[config.mk]
export PLATFORM = asap7
export DESIGN_NAME = pipelined_execute_unit
export DESIGN_NICKNAME = d
export VERILOG_FILES = /design/src/rtl/pipelined_execute_unit.sv
export SDC_FILE = /design/constraint.sdc
export NUM_CORES = 2
export LEC_CHECK = 0
export ABC_CLOCK_PERIOD_IN_PS = 1375
export CORE_UTILIZATION = 58
export CORNER = BC
export DETAILED_ROUTE_END_ITERATION = 16
export DONT_BUFFER_PORTS = 1
export PLACE_DENSITY = 0.75
export SETUP_SLACK_MARGIN = 50.0
export SLEW_MARGIN = 15
export SYNTH_ARGS = -nofsm -noshare
export SYNTH_HDL_FRONTEND = slang
export SYNTH_SLANG_ARGS = --single-unit
[constraint.sdc]
# times in ps, capacitances in fF
create_clock -name clk_in -period 1375 [get_ports clk_in]
set_input_delay 137.5 -clock clk_in [delete_from_list [all_inputs] [get_ports clk_in]]
set_output_delay 137.5 -clock clk_in [all_outputs]
set_load 2 [all_outputs]
[src/rtl/pipelined_execute_unit.sv]
// Single-issue execute unit: 1-cycle RV32I ALU/branch ops, a multi-cycle multiplier and a
// restoring divider, one result at a time held on the common data bus until granted.
module pipelined_execute_unit #(
    parameter int WORD_WIDTH  = 32,
    parameter int TAG_WIDTH   = 4,
    parameter int OP_WIDTH    = 6,
    parameter int MUL_LATENCY = 2
) (
    input  logic                  clk_in,
    input  logic                  rst_in,
    input  logic                  rdy_in,
    input  logic                  clear_in,
    input  logic                  rs_calculate_signal_in,
    input  logic [OP_WIDTH-1:0]   rs_op_in,
    input  logic [WORD_WIDTH-1:0] rs_imm_in,
    input  logic [WORD_WIDTH-1:0] rs_pc_in,
    input  logic [WORD_WIDTH-1:0] rs_rs1val_in,
    input  logic [WORD_WIDTH-1:0] rs_rs2val_in,
    input  logic [TAG_WIDTH-1:0]  rs_dest_in,
    output logic                  busy_out,
    output logic                  broadcast_signal_out,
    input  logic                  cdb_grant_in,
    output logic [WORD_WIDTH-1:0] result_out,
    output logic [TAG_WIDTH-1:0]  dest_tag_out,
    output logic [WORD_WIDTH-1:0] rob_new_pc_out
);
    localparam int W       = WORD_WIDTH;
    localparam int SH_W    = $clog2(WORD_WIDTH);
    localparam int CNT_MAX = (WORD_WIDTH > MUL_LATENCY) ? WORD_WIDTH : MUL_LATENCY;
    localparam int CNT_W   = $clog2(CNT_MAX + 1);

    localparam logic [1:0] S_IDLE = 2'd0;
    localparam logic [1:0] S_MUL  = 2'd1;
    localparam logic [1:0] S_DIV  = 2'd2;
    localparam logic [1:0] S_DONE = 2'd3;

    localparam logic [OP_WIDTH-1:0] OP_LUI    = OP_WIDTH'(1);
    localparam logic [OP_WIDTH-1:0] OP_AUIPC  = OP_WIDTH'(2);
    localparam logic [OP_WIDTH-1:0] OP_JAL    = OP_WIDTH'(3);
    localparam logic [OP_WIDTH-1:0] OP_JALR   = OP_WIDTH'(4);
    localparam logic [OP_WIDTH-1:0] OP_BEQ    = OP_WIDTH'(5);
    localparam logic [OP_WIDTH-1:0] OP_BNE    = OP_WIDTH'(6);
    localparam logic [OP_WIDTH-1:0] OP_BLT    = OP_WIDTH'(7);
    localparam logic [OP_WIDTH-1:0] OP_BGE    = OP_WIDTH'(8);
    localparam logic [OP_WIDTH-1:0] OP_BLTU   = OP_WIDTH'(9);
    localparam logic [OP_WIDTH-1:0] OP_BGEU   = OP_WIDTH'(10);
    localparam logic [OP_WIDTH-1:0] OP_ADDI   = OP_WIDTH'(11);
    localparam logic [OP_WIDTH-1:0] OP_SLTI   = OP_WIDTH'(12);
    localparam logic [OP_WIDTH-1:0] OP_SLTIU  = OP_WIDTH'(13);
    localparam logic [OP_WIDTH-1:0] OP_XORI   = OP_WIDTH'(14);
    localparam logic [OP_WIDTH-1:0] OP_ORI    = OP_WIDTH'(15);
    localparam logic [OP_WIDTH-1:0] OP_ANDI   = OP_WIDTH'(16);
    localparam logic [OP_WIDTH-1:0] OP_SLLI   = OP_WIDTH'(17);
    localparam logic [OP_WIDTH-1:0] OP_SRLI   = OP_WIDTH'(18);
    localparam logic [OP_WIDTH-1:0] OP_SRAI   = OP_WIDTH'(19);
    localparam logic [OP_WIDTH-1:0] OP_ADD    = OP_WIDTH'(20);
    localparam logic [OP_WIDTH-1:0] OP_SUB    = OP_WIDTH'(21);
    localparam logic [OP_WIDTH-1:0] OP_SLL    = OP_WIDTH'(22);
    localparam logic [OP_WIDTH-1:0] OP_SLT    = OP_WIDTH'(23);
    localparam logic [OP_WIDTH-1:0] OP_SLTU   = OP_WIDTH'(24);
    localparam logic [OP_WIDTH-1:0] OP_XOR    = OP_WIDTH'(25);
    localparam logic [OP_WIDTH-1:0] OP_SRL    = OP_WIDTH'(26);
    localparam logic [OP_WIDTH-1:0] OP_SRA    = OP_WIDTH'(27);
    localparam logic [OP_WIDTH-1:0] OP_OR     = OP_WIDTH'(28);
    localparam logic [OP_WIDTH-1:0] OP_AND    = OP_WIDTH'(29);
    localparam logic [OP_WIDTH-1:0] OP_MUL    = OP_WIDTH'(30);
    localparam logic [OP_WIDTH-1:0] OP_MULH   = OP_WIDTH'(31);
    localparam logic [OP_WIDTH-1:0] OP_MULHSU = OP_WIDTH'(32);
    localparam logic [OP_WIDTH-1:0] OP_MULHU  = OP_WIDTH'(33);
    localparam logic [OP_WIDTH-1:0] OP_DIV    = OP_WIDTH'(34);
    localparam logic [OP_WIDTH-1:0] OP_DIVU   = OP_WIDTH'(35);
    localparam logic [OP_WIDTH-1:0] OP_REM    = OP_WIDTH'(36);
    localparam logic [OP_WIDTH-1:0] OP_REMU   = OP_WIDTH'(37);

    logic [1:0]          state_q, state_d;
    logic [CNT_W-1:0]    cnt_q, cnt_d;
    logic [W-1:0]        result_q, result_d;
    logic [TAG_WIDTH-1:0] dest_q, dest_d;
    logic [W-1:0]        npc_q, npc_d;
    logic [OP_WIDTH-1:0] op_q, op_d;
    logic [W-1:0]        a_q, a_d;      // multiplicand, or dividend/quotient shift register
    logic [W-1:0]        b_q, b_d;      // multiplier, or divisor magnitude
    logic [W-1:0]        rem_q, rem_d;
    logic                negq_q, negq_d;
    logic                negr_q, negr_d;

    // single-cycle ALU / branch / jump path, evaluated on the issue operands
    logic [W-1:0]    rs1, rs2, imm, pc, pc4, pc_imm, jalr_t, alu_res, alu_npc;
    logic [SH_W-1:0] sh_i, sh_r;
    logic            take;

    always_comb begin
        rs1    = rs_rs1val_in;
        rs2    = rs_rs2val_in;
        imm    = rs_imm_in;
        pc     = rs_pc_in;
        pc4    = pc + W'(4);
        pc_imm = pc + imm;
        jalr_t = rs1 + imm;
        sh_i   = imm[SH_W-1:0];
        sh_r   = rs2[SH_W-1:0];
        take   = 1'b0;
        case (rs_op_in)
            OP_BEQ:  take = (rs1 == rs2);
            OP_BNE:  take = (rs1 != rs2);
            OP_BLT:  take = ($signed(rs1) < $signed(rs2));
            OP_BGE:  take = ($signed(rs1) >= $signed(rs2));
            OP_BLTU: take = (rs1 < rs2);
            OP_BGEU: take = (rs1 >= rs2);
            default: take = 1'b0;
        endcase
        alu_res = '0;
        alu_npc = pc4;
        case (rs_op_in)
            OP_LUI:   alu_res = imm;
            OP_AUIPC: begin alu_res = pc_imm; alu_npc = pc_imm; end
            OP_JAL:   begin alu_res = pc4; alu_npc = pc_imm; end
            OP_JALR:  begin alu_res = pc4; alu_npc = {jalr_t[W-1:1], 1'b0}; end
            OP_BEQ, OP_BNE, OP_BLT, OP_BGE, OP_BLTU, OP_BGEU: begin
                alu_res = W'(take);
                alu_npc = take ? pc_imm : pc4;
            end
            OP_ADDI:  alu_res = rs1 + imm;
            OP_SLTI:  alu_res = W'($signed(rs1) < $signed(imm));
            OP_SLTIU: alu_res = W'(rs1 < imm);
            OP_XORI:  alu_res = rs1 ^ imm;
            OP_ORI:   alu_res = rs1 | imm;
            OP_ANDI:  alu_res = rs1 & imm;
            OP_SLLI:  alu_res = rs1 << sh_i;
            OP_SRLI:  alu_res = rs1 >> sh_i;
            OP_SRAI:  alu_res = $signed(rs1) >>> sh_i;
            OP_ADD:   alu_res = rs1 + rs2;
            OP_SUB:   alu_res = rs1 - rs2;
            OP_SLL:   alu_res = rs1 << sh_r;
            OP_SLT:   alu_res = W'($signed(rs1) < $signed(rs2));
            OP_SLTU:  alu_res = W'(rs1 < rs2);
            OP_XOR:   alu_res = rs1 ^ rs2;
            OP_SRL:   alu_res = rs1 >> sh_r;
            OP_SRA:   alu_res = $signed(rs1) >>> sh_r;
            OP_OR:    alu_res = rs1 | rs2;
            OP_AND:   alu_res = rs1 & rs2;
            OP_MUL, OP_MULH, OP_MULHSU, OP_MULHU,
            OP_DIV, OP_DIVU, OP_REM, OP_REMU: alu_res = '0;
            default:  alu_npc = pc;
        endcase
    end

    // one multiplier shared by the latency-1 issue path and the MUL state
    logic [OP_WIDTH-1:0] mul_op;
    logic [W-1:0]        mul_a, mul_b, mul_res;
    logic                mul_a_sgn, mul_b_sgn;
    logic [2*W-1:0]      prod;

    always_comb begin
        mul_op    = (state_q == S_IDLE) ? rs_op_in : op_q;
        mul_a     = (state_q == S_IDLE) ? rs1 : a_q;
        mul_b     = (state_q == S_IDLE) ? rs2 : b_q;
        mul_a_sgn = ((mul_op == OP_MULH) || (mul_op == OP_MULHSU)) && mul_a[W-1];
        mul_b_sgn = (mul_op == OP_MULH) && mul_b[W-1];
        prod      = {{W{mul_a_sgn}}, mul_a} * {{W{mul_b_sgn}}, mul_b};
        mul_res   = (mul_op == OP_MUL) ? prod[W-1:0] : prod[2*W-1:W];
    end

    // one restoring-division step on the unsigned magnitudes
    logic [W:0]   rem_sh, diff;
    logic         ge;
    logic [W-1:0] nxt_quo, nxt_rem, fin_q, fin_r;

    always_comb begin
        rem_sh  = {rem_q, a_q[W-1]};
        diff    = rem_sh - {1'b0, b_q};
        ge      = ~diff[W];
        nxt_quo = {a_q[W-2:0], ge};
        nxt_rem = ge ? diff[W-1:0] : rem_sh[W-1:0];
        fin_q   = negq_q ? -nxt_quo : nxt_quo;
        fin_r   = negr_q ? -nxt_rem : nxt_rem;
    end

    logic is_mul, is_div, div_sgn, div_rem;

    always_comb begin
        is_mul  = (rs_op_in == OP_MUL) || (rs_op_in == OP_MULH) ||
                  (rs_op_in == OP_MULHSU) || (rs_op_in == OP_MULHU);
        is_div  = (rs_op_in == OP_DIV) || (rs_op_in == OP_DIVU) ||
                  (rs_op_in == OP_REM) || (rs_op_in == OP_REMU);
        div_sgn = (rs_op_in == OP_DIV) || (rs_op_in == OP_REM);
        div_rem = (rs_op_in == OP_REM) || (rs_op_in == OP_REMU);

        state_d  = state_q;
        cnt_d    = cnt_q;
        result_d = result_q;
        dest_d   = dest_q;
        npc_d    = npc_q;
        op_d     = op_q;
        a_d      = a_q;
        b_d      = b_q;
        rem_d    = rem_q;
        negq_d   = negq_q;
        negr_d   = negr_q;

        if (rdy_in) begin
            if (clear_in) begin
                state_d = S_IDLE;
                cnt_d   = '0;
            end else begin
                case (state_q)
                    S_IDLE: if (rs_calculate_signal_in) begin
                        dest_d = rs_dest_in;
                        op_d   = rs_op_in;
                        npc_d  = alu_npc;
                        cnt_d  = '0;
                        a_d    = rs1;
                        b_d    = rs2;
                        if (is_mul) begin
                            if (MUL_LATENCY == 1) begin
                                result_d = mul_res;
                                state_d  = S_DONE;
                            end else begin
                                state_d = S_MUL;
                            end
                        end else if (is_div) begin
                            if (rs2 == '0) begin
                                result_d = div_rem ? rs1 : '1;
                                state_d  = S_DONE;
                            end else if (div_sgn && rs1 == {1'b1, {(W-1){1'b0}}} && rs2 == '1) begin
                                result_d = div_rem ? '0 : rs1;
                                state_d  = S_DONE;
                            end else begin
                                a_d     = (div_sgn && rs1[W-1]) ? -rs1 : rs1;
                                b_d     = (div_sgn && rs2[W-1]) ? -rs2 : rs2;
                                rem_d   = '0;
                                negq_d  = div_sgn && (rs1[W-1] ^ rs2[W-1]);
                                negr_d  = div_sgn && rs1[W-1];
                                state_d = S_DIV;
                            end
                        end else begin
                            result_d = alu_res;
                            state_d  = S_DONE;
                        end
                    end
                    S_MUL: begin
                        if (cnt_q == CNT_W'(MUL_LATENCY - 2)) begin
                            result_d = mul_res;
                            state_d  = S_DONE;
                        end else begin
                            cnt_d = cnt_q + 1'b1;
                        end
                    end
                    S_DIV: begin
                        a_d   = nxt_quo;
                        rem_d = nxt_rem;
                        if (cnt_q == CNT_W'(W - 1)) begin
                            result_d = ((op_q == OP_REM) || (op_q == OP_REMU)) ? fin_r : fin_q;
                            state_d  = S_DONE;
                        end else begin
                            cnt_d = cnt_q + 1'b1;
                        end
                    end
                    default: if (cdb_grant_in) state_d = S_IDLE;
                endcase
            end
        end
    end

    always_ff @(posedge clk_in or posedge rst_in) begin
        if (rst_in) begin
            state_q  <= S_IDLE;
            cnt_q    <= '0;
            result_q <= '0;
            dest_q   <= '0;
            npc_q    <= '0;
            op_q     <= '0;
            a_q      <= '0;
            b_q      <= '0;
            rem_q    <= '0;
            negq_q   <= 1'b0;
            negr_q   <= 1'b0;
        end else begin
            state_q  <= state_d;
            cnt_q    <= cnt_d;
            result_q <= result_d;
            dest_q   <= dest_d;
            npc_q    <= npc_d;
            op_q     <= op_d;
            a_q      <= a_d;
            b_q      <= b_d;
            rem_q    <= rem_d;
            negq_q   <= negq_d;
            negr_q   <= negr_d;
        end
    end

    assign busy_out             = (state_q != S_IDLE);
    assign broadcast_signal_out = (state_q == S_DONE);
    assign result_out           = result_q;
    assign dest_tag_out         = dest_q;
    assign rob_new_pc_out       = npc_q;

endmodule
Yosys cells after proc, flatten, opt, wreduce, memory -nomap -nowiden
Index checks and enable logic that the tools add are counted.
Widths: inputs -> output; s select.
- bits in registers: 180
- output and inout port bits: 70
- logic and storage cells: 201
- add/sub/neg operators: 11
- multiply operators: 1
- $lt $le $gt $ge: 6
- equality and inequality tests: 63
- shift operators: 6
- mux-type cells: 55
- bitwise operators: 12
- reduce and logical (&&, ||, !) cells: 36
- operators with widths (cell ; count):
    $mux 32 ; 33
    $pmux 32 s23 ; 1
    $lt 32x32->1 ; 4
    $neg 32->32 ; 4
    $pmux 32 s2 ; 2
    $pmux 32 s4 ; 1
    $eq 6x5->1 const B ; 19
    $add 32x32->32 ; 3
    $pmux 32 s3 ; 1
    $and 32x32->32 ; 2
    $eq 32x32->1 const B ; 2
    $ge 32x32->1 ; 2
    $mul 33x33->64 ; 1
    $or 32x32->32 ; 2
    $shl 32x5->32 ; 2
    $shr 32x5->32 ; 2
    $sshr 32x5->32 ; 2
    $xor 32x32->32 ; 2
    $eq 6x6->1 const B ; 9
    $eq 6x4->1 const B ; 8
    $sub 33x32->33 ; 1
    $add 32x3->32 const B ; 1
    $eq 32x32->1 ; 1
    $logic_not 32->1 ; 1
    33 further kinds ; 84

Depth between registers and ports, before layout
- word-level depth: 11
- depth in mapped cells: 48
- gate-level depth less buffers: 41

Worst setup path after synthesis
No wires, ideal clock.
- path kind: input-to-reg
- start point: input port rs_op_in[2]
- end point: register result_q[31], in the netlist result_out[31]
- data arrival time: 1121.7 ps
- required time: 1360.3 ps
- slack: 238.6 ps
- stages on the path: 39
- path through: BUFx2 -> AND2x2 -> AND5x1 -> OA211x2 -> BUFx2 -> OR2x2 -> BUFx2 -> BUFx2 -> BUFx2 -> BUFx2 -> AND3x1 -> FAx1 -> XNOR2x2 -> AO21x1 -> AND2x2 -> NAND2x1 -> OA21x2 -> XNOR2x2 -> (+3 left out) -> FAx1 -> INVx1 -> FAx1 -> INVx1 -> FAx1 -> XOR2x2 -> INVx1 -> OR3x1 -> OR3x1 -> OR3x1 -> AO21x1 -> AO21x1 -> OA211x2 -> AOI211x1 -> XNOR2x2 -> AND3x1 -> OR4x1 -> OA31x2
- cells in the longest elaborated chain, start to end: 9
- elaborated cells on any way between the ends: 71
- those cells by class: mul (1); eq/ne (42); mux (12); reduce/logical (16)
- RTL lines (element ; line ; RTL):
    start, declared ; 14 ; input logic [OP_WIDTH-1:0] rs_op_in,
    branches (longest 9 deep; another with $mul 33x33->64) ; -- ;
    end signal, assigned ; 281 ; result_q <= result_d;
    end, declared ; 77 ; logic [W-1:0] result_q, result_d;
Several ways; the timed one is not identified. The select of a mux whose other input is x is not followed.
A chain may end at the register's enable or synchronous reset.

Final worst setup path
- start point: register state_q[0]
- end point: register result_q[31], in the netlist result_out[31]
- cells in the longest elaborated chain, start to end: 9
- elaborated cells on any way between the ends: 23
- those cells by class: mul (1); eq/ne (10); mux (6); reduce/logical (6)
- RTL lines (element ; line ; RTL):
    start, declared ; 75 ; logic [1:0] state_q, state_d;
    start signal, assigned ; 279 ; state_q <= state_d;
    $logic_not 2->1 ; -- ;
    $mux 6 ; 155 ; mul_op = (state_q == S_IDLE) ? rs_op_in : op_q;
    $eq 6x5->1 / $eq 6x6->1 (equally long branches) ; 158, 159 ;
    $logic_or 1x1->1 ; 158 ; mul_a_sgn = ((mul_op == OP_MULH) || (mul_op == OP_MULHSU)) && mul_a[W-1];
    $logic_and 1x1->1 ; 158 ;
    $mul 33x33->64 ; 160 ; prod = {{W{mul_a_sgn}}, mul_a} * {{W{mul_b_sgn}}, mul_b};
    $mux 32 ; 161 ; mul_res = (mul_op == OP_MUL) ? prod[W-1:0] : prod[2*W-1:W];
    $mux 32 ; 242 ; if (cnt_q == CNT_W'(MUL_LATENCY - 2)) begin
    $pmux 32 s3 ; 206 ; case (state_q)
Parallel ways exist; a longest one is shown, timed or not. The select of a mux whose other input is x is not followed.

==> run summary <==
Status: complete, no violations
Core Region: 0.00183 mm²
Synthesis-stage register bit count: 180
Crit Reg-Reg Endpoint: result_out[31]
Largest cells by area after synthesis: FAx1 20%, AND2x2 10%, XNOR2x2 8.4%
Cts bufs inserted: 17
Via count: 86100
Slew Limit Fails: 0
Vias in the first global route: 77000
Min cycle time layout: 1262 ps
GRT Residual Overflow: 0
Setup CP Type: reg -> reg
Cts repair resizes: 0
Clk slew on worst S/H paths: 13 ps
Least-Margin Pin Slew: 276 ps
Nets: 10600
Fraction of layout cells with a size suffix above 1: 35.9%
Port bufs: 0
WL final: 31.3 mm
DRT antenna net count: 0
CP Max Fanout: 71
Pin count of the biggest net entering global routing: 85
Clock sink total: 180
Fin Clk Skew: 11.4 ps
# IOs: 214
Cell Rows: 158
CP required: 1413 ps
Area share of the largest cell type after synthesis: 19.8%
Final Cycle Share: 91.8%
Sequential-to-total area share from yosys stat: 6.40%
Clk buf depth: 2
Startpoint class of the critical path: flop
Tot GR Track Use: 18.3%
Max_slew headroom: 13.7%
Crit-path slowest cell: FAx1
Via density: 8.72
Maxcap violations: 0
Hold violation count in the final report: 0
DIE AREA: 0.00201 mm²
Area delta synth->final: -1.49%
Largest stage delay, worst path: 127 ps
Iteration-0 DRC Markers: 2718
Post-CTS Setup Repair Bufs: 0
Routed len/inst: 3.17 µm
Top cell type by total area after synthesis: FAx1
Worst Hold Path EP: rob_new_pc_out[30]
Syn avg cell area: 0.107 µm²
H-tree depth: 4
Most common cell after layout, fill and taps aside: INVx1
HPWL after DPL: 24.3 mm
Final Setup Violations: 0
Reg2reg start: state_q[0]
CTS tree: built
Hold Crit Start: rob_new_pc_out[30]
First-pass GRT wire length: 45.5 mm
Crit-path most repeated cell: FAx1
Class of the worst hold path: reg -> reg
Cell Area, Synth: 0.00107 mm²
DR DRC count: 0
Most frequent cells in the layout: 2041 x INVx1, 1268 x AND2x2, 1033 x FAx1, 708 x AO21x1, 559 x XNOR2x2
RSZ-0062 raised after global routing: false
Drt first pass iters: 8
Worst reg2reg path depth: 32
Worst hold stages: 1
Worst-skew pair later-pin latency: 62 ps
Die W: 44.9 µm
# hold bufs at CTS: 0
GPL Wtd Cong: 0.695
CTS root buf: BUFx16f
Post-Route Setup TNS: 0 ps
Die Y: 44.9 µm
Initial core utilization: 58.3%
WP data arrival: 1301 ps
Reg-to-reg slack, setup: 113 ps
Fmax: 792 MHz
Yosys cell types: 41
Gate Count Post-Synth: 9926
Ant. Diodes: 0
Crit path capture type: flop
Yosys synthesis warning count: 1
==> sequential cells by signal, indices dropped and copies added (netlist names) <==
name / count
rob_new_pc_out: 32
cnt_q: 6
b_q: 32
state_q: 2
dest_tag_out: 4
result_out: 32
op_q: 6
a_q: 32
negr_q: 1
rem_q: 32
negq_q: 1
==> worst max path at each step <==
stage               slack, ps        endpoint        start  depth (start not counted)
global route               84  result_out[30]   state_q[0]                         33
finish                    113  result_out[31]   state_q[0]                         32
CTS                       136  result_out[27]   state_q[0]                         33
global placement          152  result_out[27]   state_q[0]                         32
floorplan                 239  result_out[31]  rs_op_in[2]                         39
detailed placement        140  result_out[27]   state_q[0]                         33
==> routing by layer <==
metal  part of all wire, %  vias up  track usage, %  wire length, µm
M2                      26    47400            38.5             8250
M3                      48     9325            36.7            14900
M4                      20     1345            8.73             6310
M7                    0.34        -           0.497              106
M6                    0.42       28           0.256              131
M1                       -    27900               -                -
M5                     5.2      132            5.27             1630
==> final cells by class <==
cell class | count | area (µm²)
tie | 180 | 7.87
fill | 9531 | 777
timing repair buffer | 90 | 9.16
clock buffer | 18 | 7.49
inverter | 2042 | 89.3
tap | 396 | 11.5
clock inverter | 11 | 2.19
multi-input combinational | 6959 | 854
sequential | 180 | 68.2
==> synth_stat cells <==
cell         number
OA211x2         208
AOI221x1          5
OA221x2           2
AOI21x1          71
MAJx2           242
INVx1          2042
OAI22x1          35
XNOR2x2         559
OR4x1            43
AO211x2           5
OR3x1           179
NAND3x1          12
OA21x2          365
AND5x1           26
BUFx3             4
AO21x1          709
AOI211x1         15
AO32x1           47
OAI21x1          83
TIEHIx1           1
NOR2x1          256
AND3x1          334
OA31x2           19
OR2x2           218
BUFx2           740
AO33x2            2
AO31x2           12
AND2x2         1268
AO22x1           40
AND4x1           45
NAND2x1         489
FAx1           1033
AO221x1         217
AO222x2          24
OA22x2           51
OR5x1            18
DFFASRHQNx1     180
NOR3x1           10
OA222x2           9
AOI22x1          13
XOR2x2          295
==> critical path: cells and delay by family (launching register included) <==
kind,cells,cell delay (ps)
adders and majority gates,6,369
and+or+nand+nor,10,275
buffers and inverters,6,165
AOI/OAI and AO/OA,6,161
xor gates and xnor gates,4,125
DFF,1,93
==> cell families (layout without fill, tap and decap cells) <==
kind of cell	Yosys count	after routing	share of synthesized area, %
simple gates	2898	2898	24.2
compound gates	1932	1932	20.3
other cells	1	180	0.00410
xor+xnor	854	854	12.9
fa+ha+maj	1275	1275	22.8
flops	180	180	6.40
buf+inv	2786	2161	13.5
==> per-stage QoR <==
step | hold WS [ps] | area [µm²] | utilization [%] | worst slack, ps | std cells
CTS | 42.4 | 1050 | 57.4 | 136 | 9872
detailed placement | 42.1 | 1040 | 56.9 | 140 | 9843
global placement | 40.8 | 1040 | 56.8 | 152 | 9838
global route | 43.7 | 1050 | 57.5 | 83.5 | 9876
finish | 41.9 | 1050 | 57.5 | 113 | 9876
floorplan | 37.2 | 1070 | - | 239 | 10100
Power is not shown: default switching activity piles up to over one toggle a cycle in this logic, so the estimate is an artifact.
